### src/rtl/muldiv_pkg.sv
// Shared definitions for the multiply/divide controller: default width,
// operation codes, sequencing states and iteration counter width.
package muldiv_pkg;

    localparam int unsigned XLEN_DEF = 32;
    localparam int unsigned CNT_W    = 6;

    localparam logic [2:0] MD_MULT  = 3'd0;
    localparam logic [2:0] MD_MULTU = 3'd1;
    localparam logic [2:0] MD_DIV   = 3'd2;
    localparam logic [2:0] MD_DIVU  = 3'd3;
    localparam logic [2:0] MD_MTHI  = 3'd4;
    localparam logic [2:0] MD_MTLO  = 3'd5;

    typedef enum logic [1:0] {
        ST_IDLE,
        ST_MUL,
        ST_DIV,
        ST_FIX
    } md_state_e;

endpackage

### src/rtl/muldiv_iter_core.sv
// One combinational iteration step: shift-add multiply (div_mode=0) or
// restoring shift-subtract divide (div_mode=1) on a {acc_hi, acc_lo} pair.
module muldiv_iter_core #(
    parameter int unsigned XLEN = 32
) (
    input  logic            div_mode,
    input  logic [XLEN-1:0] acc_hi,
    input  logic [XLEN-1:0] acc_lo,
    input  logic [XLEN-1:0] opb,
    output logic [XLEN-1:0] acc_hi_n,
    output logic [XLEN-1:0] acc_lo_n
);

    logic [XLEN:0]   sum;
    logic [XLEN:0]   rem_sh;
    logic [XLEN-1:0] diff;
    logic            ge;

    always_comb begin
        // Multiply: acc_lo holds the remaining multiplier bits, acc_hi the partial product.
        sum    = {1'b0, acc_hi} + (acc_lo[0] ? {1'b0, opb} : '0);
        // Divide: acc_hi is the remainder (< divisor), acc_lo shifts dividend out and quotient in.
        rem_sh = {acc_hi, acc_lo[XLEN-1]};
        ge     = (rem_sh >= {1'b0, opb});
        diff   = rem_sh[XLEN-1:0] - opb;

        if (div_mode) begin
            acc_hi_n = ge ? diff : rem_sh[XLEN-1:0];
            acc_lo_n = {acc_lo[XLEN-2:0], ge};
        end else begin
            acc_hi_n = sum[XLEN:1];
            acc_lo_n = {sum[0], acc_lo[XLEN-1:1]};
        end
    end

endmodule

### src/rtl/muldiv_ctrl.sv
// HI/LO owner and sequencer for the multi-cycle multiply/divide unit.
// Optional single-cycle multiply: define MULDIV_FAST_MUL_EN.
module muldiv_ctrl
    import muldiv_pkg::*;
#(
    parameter int unsigned XLEN = XLEN_DEF
) (
    input  logic            clk,
    input  logic            rst,
    input  logic            op_valid,
    input  logic [2:0]      op,
    input  logic [XLEN-1:0] rs_val,
    input  logic [XLEN-1:0] rt_val,
    input  logic            rd_hi_req,
    input  logic            rd_lo_req,
    output logic            stall,
    output logic            busy,
    output logic [XLEN-1:0] hi,
    output logic [XLEN-1:0] lo,
    output logic            div_zero
);

    md_state_e       state_q, state_d;
    logic [CNT_W-1:0] cnt_q, cnt_d;
    logic [XLEN-1:0] acc_hi_q, acc_hi_d;
    logic [XLEN-1:0] acc_lo_q, acc_lo_d;
    logic [XLEN-1:0] opb_q, opb_d;
    logic [XLEN-1:0] hi_q, hi_d;
    logic [XLEN-1:0] lo_q, lo_d;
    logic            neg_lo_q, neg_lo_d;
    logic            neg_hi_q, neg_hi_d;
    logic            is_div_q, is_div_d;
    logic            dz_q, dz_d;
    logic            div_zero_q, div_zero_d;

    logic            signed_op;
    logic            op_known;
    logic [XLEN-1:0] rs_mag, rt_mag;
    logic [XLEN-1:0] core_hi, core_lo;
    logic [2*XLEN-1:0] prod_fix;
`ifdef MULDIV_FAST_MUL_EN
    logic [2*XLEN-1:0] fast_prod;
`endif

    muldiv_iter_core #(.XLEN(XLEN)) u_core (
        .div_mode (state_q == ST_DIV),
        .acc_hi   (acc_hi_q),
        .acc_lo   (acc_lo_q),
        .opb      (opb_q),
        .acc_hi_n (core_hi),
        .acc_lo_n (core_lo)
    );

    always_comb begin
        signed_op = (op == MD_MULT) || (op == MD_DIV);
        op_known  = (op <= MD_MTLO);
        rs_mag    = (signed_op && rs_val[XLEN-1]) ? (~rs_val + 1'b1) : rs_val;
        rt_mag    = (signed_op && rt_val[XLEN-1]) ? (~rt_val + 1'b1) : rt_val;
`ifdef MULDIV_FAST_MUL_EN
        fast_prod = {{XLEN{1'b0}}, rs_mag} * {{XLEN{1'b0}}, rt_mag};
`endif
        prod_fix  = neg_lo_q ? (~{acc_hi_q, acc_lo_q} + 1'b1) : {acc_hi_q, acc_lo_q};

        state_d    = state_q;
        cnt_d      = cnt_q;
        acc_hi_d   = acc_hi_q;
        acc_lo_d   = acc_lo_q;
        opb_d      = opb_q;
        hi_d       = hi_q;
        lo_d       = lo_q;
        neg_lo_d   = neg_lo_q;
        neg_hi_d   = neg_hi_q;
        is_div_d   = is_div_q;
        dz_d       = dz_q;
        div_zero_d = 1'b0;

        unique case (state_q)
            ST_IDLE: begin
                if (op_valid) begin
                    case (op)
                        MD_MTHI: hi_d = rs_val;
                        MD_MTLO: lo_d = rs_val;
                        MD_MULT, MD_MULTU: begin
                            acc_hi_d = '0;
                            acc_lo_d = rt_mag;
                            opb_d    = rs_mag;
                            neg_lo_d = signed_op && (rs_val[XLEN-1] ^ rt_val[XLEN-1]);
                            neg_hi_d = 1'b0;
                            is_div_d = 1'b0;
                            dz_d     = 1'b0;
                            cnt_d    = '0;
`ifdef MULDIV_FAST_MUL_EN
                            {acc_hi_d, acc_lo_d} = fast_prod;
                            state_d  = ST_FIX;
`else
                            state_d  = ST_MUL;
`endif
                        end
                        MD_DIV, MD_DIVU: begin
                            opb_d    = rt_mag;
                            neg_lo_d = signed_op && (rs_val[XLEN-1] ^ rt_val[XLEN-1]);
                            neg_hi_d = signed_op && rs_val[XLEN-1];
                            is_div_d = 1'b1;
                            cnt_d    = '0;
                            if (rt_val == '0) begin
                                // Divide by zero bypasses iteration; FIX copies these through raw.
                                acc_hi_d = rs_val;
                                acc_lo_d = '1;
                                dz_d     = 1'b1;
                                state_d  = ST_FIX;
                            end else begin
                                acc_hi_d = '0;
                                acc_lo_d = rs_mag;
                                dz_d     = 1'b0;
                                state_d  = ST_DIV;
                            end
                        end
                        default: ;
                    endcase
                end
            end
            ST_MUL, ST_DIV: begin
                acc_hi_d = core_hi;
                acc_lo_d = core_lo;
                cnt_d    = cnt_q + CNT_W'(1);
                if (cnt_q == CNT_W'(XLEN - 1)) begin
                    state_d = ST_FIX;
                end
            end
            ST_FIX: begin
                if (dz_q) begin
                    hi_d       = acc_hi_q;
                    lo_d       = acc_lo_q;
                    div_zero_d = 1'b1;
                end else if (is_div_q) begin
                    hi_d = neg_hi_q ? (~acc_hi_q + 1'b1) : acc_hi_q;
                    lo_d = neg_lo_q ? (~acc_lo_q + 1'b1) : acc_lo_q;
                end else begin
                    {hi_d, lo_d} = prod_fix;
                end
                state_d = ST_IDLE;
            end
            default: state_d = ST_IDLE;
        endcase
    end

    always_ff @(posedge clk) begin
        if (rst) begin
            state_q    <= ST_IDLE;
            cnt_q      <= '0;
            acc_hi_q   <= '0;
            acc_lo_q   <= '0;
            opb_q      <= '0;
            hi_q       <= '0;
            lo_q       <= '0;
            neg_lo_q   <= 1'b0;
            neg_hi_q   <= 1'b0;
            is_div_q   <= 1'b0;
            dz_q       <= 1'b0;
            div_zero_q <= 1'b0;
        end else begin
            state_q    <= state_d;
            cnt_q      <= cnt_d;
            acc_hi_q   <= acc_hi_d;
            acc_lo_q   <= acc_lo_d;
            opb_q      <= opb_d;
            hi_q       <= hi_d;
            lo_q       <= lo_d;
            neg_lo_q   <= neg_lo_d;
            neg_hi_q   <= neg_hi_d;
            is_div_q   <= is_div_d;
            dz_q       <= dz_d;
            div_zero_q <= div_zero_d;
        end
    end

    assign busy     = (state_q != ST_IDLE);
    assign stall    = busy && ((op_valid && op_known) || rd_hi_req || rd_lo_req);
    assign hi       = hi_q;
    assign lo       = lo_q;
    assign div_zero = div_zero_q;

endmodule

### config.mk
export PLATFORM = asap7
export DESIGN_NAME = muldiv_ctrl
export DESIGN_NICKNAME = d
export VERILOG_FILES = /design/src/rtl/muldiv_pkg.sv /design/src/rtl/muldiv_iter_core.sv /design/src/rtl/muldiv_ctrl.sv
export SDC_FILE = /design/constraint.sdc
export NUM_CORES = 1
export LEC_CHECK = 0
export BUFFER_PORTS_ARGS = -buffer_cell BUFx2_ASAP7_75t_R
export CAP_MARGIN = 40
export CORE_UTILIZATION = 45
export CORNER = BC
export CTS_CLUSTER_SIZE = 25
export DETAILED_ROUTE_END_ITERATION = 10
export HOLD_SLACK_MARGIN = 15.0
export PLACE_DENSITY_LB_ADDON = 0.2
export RECOVER_POWER = 50
export SYNTH_ARGS = -nofsm -noshare
export SYNTH_HDL_FRONTEND = slang
export SYNTH_SLANG_ARGS = --single-unit
### constraint.sdc
# times in ps, capacitances in fF
create_clock -name clk -period 420 [get_ports clk]
set_input_delay 84 -clock clk [delete_from_list [all_inputs] [get_ports clk]]
set_output_delay 84 -clock clk [all_outputs]
set_load 3 [all_outputs]
### asap7_excerpts/config.mk
# Some lines of asap7/config.mk
# The design's config.mk overrides what is set with ?=.
export DONT_USE_CELLS          = *x1p*_ASAP7* *xp*_ASAP7*
export DONT_USE_CELLS          += SDF* ICG*
export IO_PLACER_H             ?= M4
export IO_PLACER_V             ?= M5
export PLACE_DENSITY ?= 0.60
export MIN_ROUTING_LAYER       ?= M2
export MIN_CLK_ROUTING_LAYER   ?= M4
export MAX_ROUTING_LAYER       ?= M7
### asap7_excerpts/tech.lef
# Some lines of asap7/lef/asap7_tech_1x_201209.lef
LAYER M1
  TYPE ROUTING ;
  DIRECTION VERTICAL ;
  PITCH 0.036 ;
  WIDTH 0.018 ;
END M1
LAYER M2
  TYPE ROUTING ;
  DIRECTION HORIZONTAL ;
  WIDTH 0.018 ;
  PITCH 0.045 0.036 ;
END M2
LAYER M3
  TYPE ROUTING ;
  DIRECTION VERTICAL ;
  PITCH 0.036 ;
  WIDTH 0.018 ;
END M3
LAYER M4
  TYPE ROUTING ;
  DIRECTION HORIZONTAL ;
  PITCH 0.048 ;
  WIDTH 0.024 ;
END M4
LAYER M5
  TYPE ROUTING ;
  DIRECTION VERTICAL ;
  PITCH 0.048 ;
  WIDTH 0.024 ;
END M5
LAYER M6
  TYPE ROUTING ;
  DIRECTION HORIZONTAL ;
  PITCH 0.064 ;
  WIDTH 0.032 ;
END M6
LAYER M7
  TYPE ROUTING ;
  DIRECTION VERTICAL ;
  PITCH 0.064 ;
  WIDTH 0.032 ;
  TYPE ROUTING ;
  DIRECTION VERTICAL ;
END M7
# Some lines of asap7/lef/asap7sc7p5t_28_R_1x_220121a.lef
SITE asap7sc7p5t
  CLASS CORE ;
  SIZE 0.054 BY 0.270 ;
END asap7sc7p5t
### asap7_excerpts/setRC.tcl
# Some lines of asap7/setRC.tcl
# Resistance in kohm and capacitance in fF, per um of wire. Final timing uses extracted values instead.
set_layer_rc -layer M2 -resistance 4.62311E-02 -capacitance 1.84542E-01
set_layer_rc -layer M3 -resistance 3.63251E-02 -capacitance 1.53955E-01
set_layer_rc -layer M4 -resistance 2.03083E-02 -capacitance 1.89434E-01
set_layer_rc -layer M5 -resistance 1.93005E-02 -capacitance 1.71593E-01
set_layer_rc -layer M6 -resistance 1.18619E-02 -capacitance 1.76146E-01
set_layer_rc -layer M7 -resistance 1.25311E-02 -capacitance 1.47030E-01
set_wire_rc -signal -resistance 3.23151E-02 -capacitance 1.73323E-01
set_wire_rc -clock -resistance 5.13971E-02 -capacitance 1.44549E-01
### asap7_excerpts/cells.lib
/* Excerpt of the cell library that the flow read, with its values unchanged. Cells: for some kinds
   of gate, the type with the most instances after synthesis (run 1). Some cells of the worst setup
   path after synthesis (run 1) are included. Delay tables are given for some arcs of that path, cut
   to the rows and columns near its slews and loads. Of an arc's conditions, only those that set its
   delay on the path are kept. The other tables are samples, cut to their first index points. Units
   and nominal conditions, the same in each file, are given once. Other cells, attributes and tables
   are omitted. */
/* asap7/lib/NLDM/asap7sc7p5t_AO_RVT_FF_nldm_211120.lib.gz */
library (asap7sc7p5t_AO_RVT_FF_nldm_211120) {
  delay_model : table_lookup;
  capacitive_load_unit (1,ff);
  leakage_power_unit : "1pW";
  time_unit : "1ps";
  voltage_unit : "1V";
  nom_temperature : 0;
  nom_voltage : 0.77;
  operating_conditions (PVT_0P77V_0C) {
    process : 1;
    temperature : 0;
    voltage : 0.77;
  }
  lu_table_template (delay_template_7x7_x1) {
    variable_1 : input_net_transition;
    variable_2 : total_output_net_capacitance;
  }
  cell (AO21x1_ASAP7_75t_R) {
    area : 0.08748;
    leakage_power () {
      value : 82.0151;
    }
    pin (Y) {
      direction : output;
      function : "(A1 * A2) + (B)";
    }
    pin (A1) {
      direction : input;
      capacitance : 0.620008;
    }
    pin (A2) {
      direction : input;
      capacitance : 0.634173;
    }
    pin (B) {
      direction : input;
      capacitance : 0.634463;
    }
  }
  cell (AO32x1_ASAP7_75t_R) {
    area : 0.11664;
    pin (Y) {
      direction : output;
      function : "(A1 * A2 * A3) + (B1 * B2)";
      timing () {
        related_pin : "A3";
        timing_sense : positive_unate;
        timing_type : combinational;
        when : "(A1 * A2 * !B1 * !B2)";
        cell_rise (delay_template_7x7_x1) {
          index_1 ("5, 10");
          index_2 ("0.72, 1.44");
          values ( \
            "17.1115, 19.6371", \
            "17.8374, 20.3667" \
          );
        }
      }
    }
    pin (A1) {
      direction : input;
      capacitance : 0.555933;
    }
    pin (A2) {
      direction : input;
      capacitance : 0.469737;
    }
    pin (A3) {
      direction : input;
      capacitance : 0.517448;
    }
    pin (B1) {
      direction : input;
      capacitance : 0.485909;
    }
    pin (B2) {
      direction : input;
      capacitance : 0.443089;
    }
  }
}
/* asap7/lib/NLDM/asap7sc7p5t_INVBUF_RVT_FF_nldm_220122.lib.gz */
library (asap7sc7p5t_INVBUF_RVT_FF_nldm_211120) {
  lu_table_template (delay_template_7x7_x1) {
    variable_1 : input_net_transition;
    variable_2 : total_output_net_capacitance;
  }
  cell (BUFx2_ASAP7_75t_R) {
    area : 0.0729;
    leakage_power () {
      value : 86.9786;
    }
    pin (Y) {
      direction : output;
      function : "A";
    }
    pin (A) {
      direction : input;
      capacitance : 0.577042;
    }
  }
  cell (INVx1_ASAP7_75t_R) {
    area : 0.04374;
    leakage_power () {
      value : 32.6162;
    }
    pin (Y) {
      direction : output;
      function : "!A";
      timing () {
        related_pin : "A";
        timing_sense : negative_unate;
        timing_type : combinational;
        cell_fall (delay_template_7x7_x1) {
          index_1 ("20, 40, 80");
          index_2 ("0.72, 1.44");
          values ( \
            "7.4414, 10.1602", \
            "9.35102, 13.0167", \
            "11.6061, 16.525" \
          );
        }
      }
    }
    pin (A) {
      direction : input;
      capacitance : 0.683716;
    }
  }
}
/* asap7/lib/NLDM/asap7sc7p5t_OA_RVT_FF_nldm_211120.lib.gz */
library (asap7sc7p5t_OA_RVT_FF_nldm_211120) {
  lu_table_template (delay_template_7x7_x1) {
    variable_1 : input_net_transition;
    variable_2 : total_output_net_capacitance;
  }
  cell (OA31x2_ASAP7_75t_R) {
    area : 0.2187;
    pin (Y) {
      direction : output;
      function : "(A1 * B1) + (A2 * B1) + (A3 * B1)";
      timing () {
        related_pin : "A3";
        timing_sense : positive_unate;
        timing_type : combinational;
        cell_rise (delay_template_7x7_x1) {
          index_1 ("10, 20");
          index_2 ("1.44, 2.88");
          values ( \
            "19.6394, 22.3431", \
            "22.4587, 25.1474" \
          );
        }
      }
    }
    pin (A1) {
      direction : input;
      capacitance : 0.976859;
    }
    pin (A2) {
      direction : input;
      capacitance : 0.981166;
    }
    pin (A3) {
      direction : input;
      capacitance : 1.15869;
    }
    pin (B1) {
      direction : input;
      capacitance : 0.556164;
    }
  }
}
/* asap7/lib/NLDM/asap7sc7p5t_SIMPLE_RVT_FF_nldm_211120.lib.gz */
library (asap7sc7p5t_SIMPLE_RVT_FF_nldm_250407) {
  lu_table_template (delay_template_7x7) {
    variable_1 : input_net_transition;
    variable_2 : total_output_net_capacitance;
  }
  power_lut_template (power_template_7x7) {
    variable_1 : input_transition_time;
    variable_2 : total_output_net_capacitance;
  }
  cell (AND3x1_ASAP7_75t_R) {
    area : 0.08748;
    pin (Y) {
      direction : output;
      function : "(A * B * C)";
      timing () {
        related_pin : "C";
        timing_sense : positive_unate;
        timing_type : combinational;
        cell_fall (delay_template_7x7) {
          index_1 ("10, 20, 40");
          index_2 ("0.72, 1.44, 2.88");
          values ( \
            "13.1027, 15.0537, 18.5917", \
            "15.9746, 17.9579, 21.5274", \
            "20.0091, 22.0642, 25.6933" \
          );
        }
      }
    }
    pin (A) {
      direction : input;
      capacitance : 0.653322;
    }
    pin (B) {
      direction : input;
      capacitance : 0.612447;
    }
    pin (C) {
      direction : input;
      capacitance : 0.645417;
    }
  }
  cell (OR2x2_ASAP7_75t_R) {
    area : 0.08748;
    pin (Y) {
      direction : output;
      function : "(A) + (B)";
      timing () {
        related_pin : "B";
        timing_sense : positive_unate;
        timing_type : combinational;
        cell_fall (delay_template_7x7) {
          index_1 ("20, 40");
          index_2 ("1.44, 2.88");
          values ( \
            "20.7449, 23.1828", \
            "25.3558, 27.8826" \
          );
        }
      }
    }
    pin (A) {
      direction : input;
      capacitance : 0.574119;
    }
    pin (B) {
      direction : input;
      capacitance : 0.572042;
    }
  }
  cell (XNOR2x2_ASAP7_75t_R) {
    area : 0.16038;
    cell_leakage_power : 154.365;
    leakage_power () {
      value : 154.365;
    }
    pin (Y) {
      direction : output;
      function : "(A * B) + (!A * !B)";
      timing () {
        related_pin : "B";
        timing_sense : non_unate;
        timing_type : combinational;
        cell_rise (delay_template_7x7) {
          index_1 ("5, 10");
          index_2 ("1.44, 2.88, 5.76");
          values ( \
            "20.2804, 22.5535, 26.6155", \
            "21.748, 24.0141, 28.081" \
          );
        }
      }
      internal_power () {
        related_pin : "B";
        rise_power (power_template_7x7) {
          index_1 ("5, 10");
          index_2 ("1.44, 2.88, 5.76");
          values ( \
            "1.28126, 1.30148, 1.31864", \
            "1.26902, 1.28803, 1.30624" \
          );
        }
      }
    }
    pin (A) {
      direction : input;
      capacitance : 1.08224;
    }
    pin (B) {
      direction : input;
      capacitance : 1.01434;
    }
  }
}
**Use of the excerpt's cells after synthesis (run 1)**

Cells by type:

| cell type | count | total area (sq um) |
|---|---|---|
| AO21x1 | 265 | 23.182 |
| BUFx2 | 208 | 15.163 |
| XNOR2x2 | 189 | 30.312 |
| INVx1 | 175 | 7.654 |
| AND3x1 | 124 | 10.848 |
| OR2x2 | 55 | 4.811 |
| AO32x1 | 20 | 2.333 |
| OA31x2 | 10 | 2.187 |
| other types (35) | 1,342 | 183.475 |
| total | 2,388 | 279.965 |

**Cell delays on the worst setup path before layout (run 1)**

OpenSTA, ideal clock, no wires.

- Path kind: register -> register
- Launch clock arrival: 0.0 ps

Arcs:

| cell type | arc | edges | input transition (ps) | fanout | output load (fF) | arc delay (ps) |
|---|---|---|---|---|---|---|
| DFFHQNx1 | CLK->QN | rise->fall | 0.0 | 1 | 0.58 | 30.0 |
| BUFx2 | A->Y | fall->fall | 12.0 | 10 | 6.14 | 22.1 |
| BUFx2 | A->Y | fall->fall | 18.2 | 10 | 8.20 | 26.5 |
| BUFx2 | A->Y | fall->fall | 23.3 | 10 | 7.74 | 27.4 |
| BUFx2 | A->Y | fall->fall | 22.3 | 10 | 8.29 | 27.8 |
| BUFx2 | A->Y | fall->fall | 23.6 | 10 | 7.06 | 26.6 |
| OR2x2 | B->Y | fall->fall | 20.7 | 1 | 1.65 | 21.3 |
| FAx1 | CI->CON | fall->rise | 8.9 | 4 | 3.00 | 26.7 |
| INVx1 | A->Y | rise->fall | 51.1 | 2 | 1.28 | 13.1 |
| OR4x1 | D->Y | fall->fall | 16.8 | 1 | 0.63 | 26.9 |
| OA21x2 | B->Y | fall->fall | 9.6 | 2 | 1.71 | 14.4 |
| AO21x1 | A2->Y | fall->fall | 8.8 | 4 | 3.02 | 20.8 |
| AO21x1 | A1->Y | fall->fall | 17.9 | 2 | 1.27 | 19.7 |
| AND3x1 | C->Y | fall->fall | 10.0 | 3 | 2.22 | 17.0 |
| OA21x2 | A2->Y | fall->fall | 13.1 | 1 | 0.92 | 18.3 |
| XNOR2x2 | B->Y | fall->rise | 6.9 | 1 | 0.52 | 19.4 |
| AO32x1 | A3->Y | rise->rise | 6.4 | 1 | 1.16 | 18.9 |
| OA31x2 | A3->Y | rise->rise | 12.6 | 1 | 0.62 | 18.8 |

- Data arrival time: 395.7 ps
- Data required time: 404.8 ps
- Slack: 9.1 ps

==> metrics, run 1 <==
worst slew pin tran 179.3 ps; Power Dens Cells 10220 nW/um2; Stages on worst setup path 11; Die Span Y 26.94 um; Tmin final 389.2 ps; net count after synthesis 2462; Post-Syn Instances 2388; GRT Util Overall 15.14%; FF-to-FF path depth 11; Synth area leaders DFFHQNx1 18%, XNOR2x2 11%, AO21x1 8.3%; share of the synthesized area in the top cell type 18.02%; Routed M2 length 3.231 mm; Post-DRT Antenna Nets 0; Worst setup SP type flop; drt first pass iters 5; Yosys reg bits 173; Netlist cell types 43; largest net degree at the start of global routing 67; Num CTS Buffers 17; VDD IR max 4778 uV; critical path type reg2reg; arrival time at the worst endpoint 442 ps; Core Util, Final 48.21%; Max stage delay on crit path 68 ps; Area Growth Syn to Fin 6.484%; most common cell after layout, fill and taps aside AO21x1; Final Skew 5.526 ps; worst endpoint required time 473 ps; port buffer count 138; Top Metal Used M6; worst r2r src acc_lo_q[0]; CTS root buf BUFx8; first-pass GRT wire length 13.35 mm; mean number of vias per cell 9.492; post-cts gate resize count 0; CP Buf/Inv Count 2; total negative slack 0 ps; fin worst setup slack 30.84 ps; Die Width 26.94 um; max_slew headroom 43.95%; maximum fanout along the worst path 44; cts hold-fix bufs 0; Critical Path End Type flop; layout cell share with drive strength beyond 1 42.55%; RSZ-0062 raised after global routing false; status finished clean; Antenna Cells 0; CTS tree built; Overflow after GRT 0; final setup fails 0; post-synth top area cell DFFHQNx1; Iteration-0 DRC Markers 687; max-cap violations 0; clk buf depth 2; Post-Syn Area 280.0 um2; Layout Nets 2524; Die ar. 725.9 um2; highest-count cells in the layout ignoring fill and taps 265 x AO21x1, 189 x XNOR2x2, 174 x INVx1; Hold Startpoint hi[2]; LEAKAGE 209.1 nW; via count 25130; core footprint 618.4 um2; vias in the first global route 21010; Avg Synthesized Cell Area 0.1172 um2; sequential cell area fraction in the yosys report 18.02%; I/O Pins 139; hpwl dp 7.373 mm; worst hold slack 40.56 ps; clk sinks 173; Final Hold Viols 0; Hold Path Class reg2reg; Ys Warns 1; M4 WL 1.387 mm; wirelength, routed 9.515 mm; length of routed M3 wiring 4.549 mm; final worst-path cycle share 92.66%; clock-pin slew on the worst setup and hold paths 12 ps; fmax 2570 MHz; fraction of registers with async set/reset 0%; Synth Flop Type DFFHQNx1; # DRC 0; Setup WS pre-CTS 7.476 ps; Clock Latency Late Sink 64 ps; crit-path cells BUFx6f, BUFx3, OR5x1, AND3x1, OR2x2, OR2x2, AO21x1, AND3x1, OA33x2, OAI21x1, OA211x2; gpl congestion 0.6521; postcts setup bufs 0; Worst path slowest cell DFFHQNx2; WL per Instance 3.595 um; hold depth 1; delay-heaviest family, CP simple AND/OR/NAND/NOR gates; Slew Viols, Final 0; Worst setup startpoint acc_lo_q[0]; Rows 92; initial core utilization 45.27%; H-tree depth 4
## sequential cells by signal, indices dropped and copies added (netlist names)
| signal | flops |
|---|---|
| acc_hi_q | 32 |
| acc_lo_q | 32 |
| hi | 32 |
| lo | 32 |
| opb_q | 32 |
| cnt_q | 6 |
| state_q | 2 |
| div_zero | 1 |
| dz_q | 1 |
| is_div_q | 1 |
| neg_hi_q | 1 |
| neg_lo_q | 1 |
## cell families after synthesis
logic type      after synthesis  synth area share [%]
xor+xnor                    231                 13.26
buf+inv                     387                 8.265
compound gates              817                 34.19
flops                       173                 18.02
fa+ha+maj                    36                 1.739
simple gates                744                 24.53
## where the power goes
part	switching, W	total [W]	internal (W)
registers	0.0000883	0.000786	0.000698
clock network	0.000312	0.000757	0.000445
logic	0.000758	0.00150	0.000747
total	0.00116	0.00305	0.00189
## cells in the mapped netlist, drive strengths merged (34+ instances only)
| cell type | instances |
|---|---|
| AO21 | 265 |
| BUF | 209 |
| XNOR2 | 194 |
| INV | 178 |
| DFFHQN | 173 |
| AND2 | 158 |
| OA21 | 126 |
| AND3 | 124 |
| OA211 | 109 |
| OR3 | 106 |
| NAND2 | 96 |
| AO221 | 95 |
| NOR2 | 74 |
| OR2 | 55 |
| AND4 | 45 |
| OAI21 | 41 |
| XOR2 | 37 |
| AOI211 | 36 |
| MAJ | 34 |
## final cells by class
class | instances | area [um2]
clock buffers | 22 | 6.240
repair buffers | 252 | 20.30
inverters | 178 | 7.844
clock inverters | 10 | 1.545
well taps | 184 | 5.365
multi-input cells | 1828 | 206.4
fillers | 3180 | 320.3
flip-flops and latches | 173 | 50.46
## per-layer routing
metal / vias up / global-route usage (%)
M1: 8776 / -
M4: 296 / 5.548
M5: 10 / 3.371
M2: 13650 / 34.09
M6: 0 / 0
M7: - / 0
M3: 2398 / 30.61
## stage by stage
stage / cells / area (um2) / power (W)
6_report: 2647 / 298.1 / 0.003048
5_1_grt: 2647 / 298.1 / 0.003102
3_5_place_dp: 2615 / 290.7 / 0.002280
4_1_cts: 2647 / 298.5 / 0.003018
3_3_place_gp: 2612 / 290.1 / 0.002271
2_1_floorplan: 2388 / 280.0 / 0.002044
## worst reg2reg max path, stage delays in order (launching register included)
cell and delay (ps):
DFFHQNx2 68, BUFx6f 33, BUFx3 79, OR5x1 38, AND3x1 19, OR2x2 22, OR2x2 17, AO21x1 26
AND3x1 23, OA33x2 29, OAI21x1 7, OA211x2 19
## path summary, 6_finish.rpt
| kind | endpoint | slack [ps] |
|---|---|---|
| max | acc_hi_q[23] | 31 |
| min | hi[2] | 41 |
| max reg2reg | acc_hi_q[23] | 31 |
| min reg2reg | hi[2] | 41 |
No activity file was read; power rests on OpenSTA's default activity.
==> run 2, diff against run 1 <==
--- a/config.mk
+++ b/config.mk
@@ -12,6 +12,7 @@
 export CTS_CLUSTER_SIZE = 25
 export DETAILED_ROUTE_END_ITERATION = 10
 export HOLD_SLACK_MARGIN = 15.0
+export MAX_ROUTING_LAYER = M5
 export PLACE_DENSITY_LB_ADDON = 0.2
 export RECOVER_POWER = 50
 export SYNTH_ARGS = -nofsm -noshare
==> constraint.sdc (replaced) <==
# times in ps, capacitances in fF
create_clock -name clk -period 420 [get_ports clk]
set_input_delay 63 -clock clk [delete_from_list [all_inputs] [get_ports clk]]
set_output_delay 63 -clock clk [all_outputs]
set_load 3 [all_outputs]
==> run 2 against run 1 <==
Against the previous run: sequential power about the same; register-to-register slack about the same; via count about the same; highest routed layer is now M5.
==> metrics, run 2 (same netlist as run 1, synthesis figures left out) <==
maximum fanout along the worst path 40 (-9.1%); first-pass GRT wire length 13.32 mm (-0.25%); clk sinks 173 (unchanged); RSZ-0062 raised after global routing false; I/O Pins 139 (unchanged); via count 25150 (+0.080%); status finished clean; Die Span Y 26.94 um (unchanged); Area Growth Syn to Fin 6.442% (about the same); Tmin final 390.5 ps (+1.346 ps); Slew Viols, Final 0 (unchanged); Net Switching 0.001161 W (+0.25%); LEAKAGE 208.8 nW (-0.17%); Antenna Cells 0 (unchanged); Core Util, Final 48.19% (about the same); core footprint 618.4 um2 (unchanged); # DRC 0 (unchanged); post-cts gate resize count 0 (unchanged); placed instance area 289.2 um2 (-0.52%); CTS tree built; Overflow after GRT 0 (unchanged); Hold Path Class in2reg; GRT Util Overall 19.61% (+4.5 points); Power Dens Cells 10380 nW/um2 (+1.5%); WL per Instance 3.605 um (+0.28%); highest-count cells in the layout ignoring fill and taps 265 x AO21x1, 189 x XNOR2x2, 174 x INVx1; dpl cells 2601 (-0.54%); switch share 37.54% (-0.46 points); M4 WL 1.307 mm (-5.8%); max-cap violations 0 (unchanged); Iteration-0 DRC Markers 746 (+8.6%); critical path type reg2reg; initial core utilization 45.27% (unchanged); postcts setup bufs 0 (unchanged); Fillers 3156 (-0.75%); Combinational Power Share 48.6% (-0.8 points); clock-pin slew on the worst setup and hold paths 13 ps (about the same); Final Skew 10.83 ps (+5.304 ps); worst hold slack 22.35 ps (-18.21 ps); final setup fails 0 (unchanged); port buffer count 138 (unchanged); Num CTS Buffers 17 (unchanged); Rows 92 (unchanged); fmax 2561 MHz (-0.34%); clock share of power 26.0% (+1.2 points); cell area after layout 298.0 um2 (about the same); max_slew headroom 41.34% (-2.6 points); H-tree depth 4 (unchanged); largest net degree at the start of global routing 68 (+1.5%); Routed M2 length 3.368 mm (+4.2%); drt first pass iters 5 (unchanged); gpl congestion 0.7498 (+15%); layout cell share with drive strength beyond 1 42.31% (-0.24 points); length of routed M3 wiring 4.560 mm (+0.24%); vias in the first global route 20740 (-1.3%); Reg power frac 25.4% (-0.4 points); arrival time at the worst endpoint 437 ps (-5 ps); clk buf depth 2 (unchanged); final worst-path cycle share 92.98% (+0.32 points); total negative slack 0 ps (unchanged); Worst setup SP type flop; worst endpoint required time 467 ps (-7 ps); Layout Nets 2512 (-0.48%); fin cells 2635 (-0.45%); Post-DRT Antenna Nets 0 (unchanged); hpwl dp 7.267 mm (-1.4%); Critical Path End Type flop; VDD IR max 5060 uV (+5.9%); cts hold-fix bufs 0 (unchanged); most common cell after layout, fill and taps aside AO21x1; Final Hold Viols 0 (unchanged); Pint 0.001932 W (+2.2%); worst slew pin tran 187.7 ps (+8.370 ps); Clock Latency Late Sink 67 ps (+4 ps); wirelength, routed 9.498 mm (-0.18%); Die ar. 725.9 um2 (unchanged); mean number of vias per cell 9.543 (+0.54%); Die Width 26.94 um (unchanged); CTS root buf BUFx8
run 2: critical path, stage by stage, from the launching register on:
cell and delay, ps:
DFFHQNx1 85, AND2x2 27, AND3x1 18, BUFx2 50, NAND2x1 84, OA22x2 43, OA21x2 15, NOR2x1 7
run 2: worst paths after layout:
check / depth (start not counted) / slack (ps) / startpoint / endpoint
setup / recovery: 7 / 29 / state_q[1] / opb_q[24]
hold / removal: 3 / 22 / rt_val[6] / opb_q[6]
setup reg to reg: 7 / 29 / state_q[1] / opb_q[24]
hold reg to reg: 1 / 41 / hi[12] / hi[12]
run 2: final cells by class:
cell class                      instances  area [um2]  share of cell area (%)
Inverter                              178       7.844                   2.632
Timing Repair Buffer                  240       19.32                   6.483
Sequential cell                       173       50.46                   16.93
Clock inverter                          9       1.793                  0.6018
Tap cell                              184       5.365                   1.800
Clock buffer                           23       6.838                   2.295
Multi-Input combinational cell       1828       206.4                   69.25
run 2: power by group through the flow:
stage          Combinational, W  Sequential [W]  Clock [W]
3_5_place_dp            0.00147        0.000802          0
5_1_grt                 0.00153        0.000788   0.000823
2_1_floorplan           0.00129        0.000755          0
3_3_place_gp            0.00147        0.000802          0
6_report                0.00150        0.000786   0.000804
4_1_cts                 0.00148        0.000784   0.000801
run 2: routing by layer:
| metal | vias up | track usage, % | part of all wire [%] |
|---|---|---|---|
| M1 | 8755 | - | - |
| M2 | 13880 | 35.75 | 35 |
| M3 | 2281 | 30.70 | 48 |
| M4 | 231 | 3.773 | 14 |
| M5 | 0 | 2.784 | 2.8 |
| M6 | 0 | - | 0 |
| M7 | - | - | 0 |
run 2: stage by stage:
stage / setup slack, ps / total power, W
after floorplan: 9.150 / 0.002044
after global placement: 35.06 / 0.002267
after detailed placement: 31.20 / 0.002274
after CTS: 51.19 / 0.003060
after global routing: 36.24 / 0.003145
final: 29.49 / 0.003093
==> run 3, diff against run 2 <==
--- a/config.mk
+++ b/config.mk
@@ -17,4 +17,6 @@
 export RECOVER_POWER = 50
 export SYNTH_ARGS = -nofsm -noshare
 export SYNTH_HDL_FRONTEND = slang
+export SYNTH_HIERARCHICAL = 1
+export SYNTH_MINIMUM_KEEP_SIZE = 0
 export SYNTH_SLANG_ARGS = --single-unit
==> run 3 against run 2 <==
Against the previous run: the flow now finishes with violations (slew limit); flip-flop and latch count is the same; critical path depth grew 7; clock power shrank 4.4%; hold slack gained 13 ps; setup slack lost 12 ps; sequential power grew 21%; total power grew 85%; largest cell class unchanged; highest routed layer unchanged.
==> metrics, run 3 <==
via count 23830 (-5.2%); Overflow after GRT 0 (unchanged); Die Width 27.03 um (+0.32%); mean number of vias per cell 8.926 (-6.5%); Yosys reg bits 173 (unchanged); cts hold-fix bufs 0 (unchanged); CTS tree built; fraction of registers with async set/reset 0% (unchanged); core footprint 621.1 um2 (+0.43%); clock-pin slew on the worst setup and hold paths 12 ps (about the same); Power Dens Cells 19030 nW/um2 (+83%); Clock Latency Late Sink 65 ps (-3 ps); Rows 92 (unchanged); Tmin final 402.4 ps (+11.93 ps); final worst-path cycle share 95.82% (+2.8 points); fin worst setup slack 17.56 ps (-11.93 ps); net count after synthesis 2475 (+0.53%); Synth Flop Type DFFHQNx1; Ys Warns 33 (+32); postcts setup bufs 0 (unchanged); Synth area leaders DFFHQNx1 18%, XNOR2x2 12%, AO21x1 7.4%; length of routed M3 wiring 4.241 mm (-7.0%); Die ar. 730.6 um2 (+0.65%); clk buf depth 2 (unchanged); Die Span Y 27.03 um (+0.32%); placed instance area 291.7 um2 (+0.90%); share of the synthesized area in the top cell type 17.89% (-0.12 points); Netlist cell types 48 (+12%); cell area after layout 300.0 um2 (+0.68%); maximum fanout along the worst path 16 (-60%); vias in the first global route 20360 (-1.8%); failing checks slew limit; Post-DRT Antenna Nets 0 (unchanged); layout cell share with drive strength beyond 1 45.74% (+3.4 points); critical path type reg2reg; largest net degree at the start of global routing 60 (-12%); GRT Util Overall 18.44% (-1.2 points); Post-Syn Area 281.9 um2 (+0.70%); Slew Viols, Final 37 (+37); Post-Syn Instances 2401 (+0.54%); Top Metal Used M5; Final Skew 9.881 ps (-0.9484 ps); CTS root buf BUFx8; max-cap violations 0 (unchanged); VDD IR max 7128 uV (+41%); LEAKAGE 227.4 nW (+8.9%); clk sinks 173 (unchanged); Hold Path Class in2reg; Avg Synthesized Cell Area 0.1174 um2 (+0.15%); final setup fails 0 (unchanged); Commonest cells post-synth 239 x INVx1, 237 x AO21x1, 229 x AND2x2; hpwl dp 6.934 mm (-4.6%); Iteration-0 DRC Markers 709 (-5.0%); Setup WS pre-CTS 14.77 ps (-16.43 ps); Final Hold Viols 0 (unchanged); H-tree depth 4 (unchanged); wirelength, routed 8.923 mm (-6.1%); gpl congestion 0.7108 (-5.2%); highest-count cells in the layout ignoring fill and taps 237 x AO21x1, 236 x INVx1, 229 x AND2x2; arrival time at the worst endpoint 457 ps (+20 ps); most common cell after layout, fill and taps aside AO21x1; # DRC 0 (unchanged); M4 WL 1.106 mm (-15%); drt first pass iters 7 (+2); post-synth top area cell DFFHQNx1; Multi-input gate area 206.2 um2 (about the same); initial core utilization 45.39% (+0.12 points); WL per Instance 3.342 um (-7.3%); top-count cell post-synth INVx1; Num CTS Buffers 17 (unchanged); port buffer count 138 (unchanged); worst slew pin tran 369.2 ps (+181.5 ps); Antenna Cells 0 (unchanged); Layout Nets 2547 (+1.4%); Fillers 3272 (+3.7%); status finished with violations; max_slew headroom -15.37% (-57 points); sequential cell area fraction in the yosys report 17.89% (-0.12 points); Critical Path End Type flop; fmax 2485 MHz (-3.0%); Routed M2 length 3.255 mm (-3.4%); post-cts gate resize count 0 (unchanged); worst endpoint required time 474 ps (+8 ps); Worst setup SP type flop; FF/Latch Area 50.45 um2 (about the same); I/O Pins 139 (unchanged); first-pass GRT wire length 12.70 mm (-4.7%); Area Growth Syn to Fin 6.423% (about the same); RSZ-0062 raised after global routing false
-- run 3: logic make-up (layout without fill, tap and decap cells) --
kind of cell               after synthesis  count (layout)  synth area share, %
adders and majority gates               32              32                1.541
and+or+nand+nor                        733             733                23.98
xor gates and xnor gates               269             269                15.42
DFF                                    173             173                17.89
AOI/OAI and AO/OA                      768             768                32.17
buffers and inverters                  426             511                8.988
-- run 3: worst paths after layout --
| check | from | endpoint | slack (ps) | depth (start not counted) |
|---|---|---|---|---|
| worst min register to register | lo[22] | lo[22] | 40 | 1 |
| worst max-delay path | opb_q[12] | acc_hi_q[7] | 18 | 14 |
| worst min-delay path | rs_val[5] | hi[5] | 36 | 2 |
| worst max register to register | opb_q[12] | acc_hi_q[7] | 18 | 14 |
-- run 3: power by group --
group	switching (W)	total [W]	internal (W)	leakage, nW
clock network	0.000308	0.000769	0.000461	7.35
logic	0.00199	0.00399	0.00200	192
registers	0.000108	0.000952	0.000844	28.3
total	0.00241	0.00571	0.00330	227
-- run 3: worst max-delay path, cell delays in order, from the launching register on --
cell	delay [ps]
DFFHQNx1	44
INVx1	23
INVx2	19
AO21x1	21
AO32x1	26
AO222x2	31
AO21x1	20
AOI211x1	30
OA31x2	40
BUFx3	28
OA211x2	26
AOI21x1	6
OA211x2	29
AO222x2	30
AND2x2	15
-- run 3: cell type report --
| cell class | instances | area share, % |
|---|---|---|
| Tap cell | 184 | 1.788 |
| Multi-Input combinational cell | 1802 | 68.72 |
| Sequential cell | 173 | 16.81 |
| Inverter | 246 | 3.635 |
| Timing Repair Buffer | 233 | 6.196 |
| Clock buffer | 22 | 2.163 |
| Clock inverter | 10 | 0.6852 |
-- run 3: through the flow --
step / util, % / TNS (ps) / cells / power (W) / hold slack [ps]
after global placement: 46.98 / 0 / 2638 / 0.004896 / 40.24
after global routing: 48.31 / 0 / 2670 / 0.005835 / 34.54
after CTS: 48.35 / 0 / 2670 / 0.005667 / 32.97
after detailed placement: 46.98 / 0 / 2638 / 0.004906 / 40.14
after floorplan: - / -85.75 / 2401 / 0.004461 / 39.04
final: 48.31 / 0 / 2670 / 0.005711 / 35.62
-- run 3: layer usage --
layer	up-vias	global-route usage, %
M7	-	-
M6	0	-
M5	0	3.543
M4	226	4.291
M3	1835	28.43
M2	13130	32.61
M1	8645	-
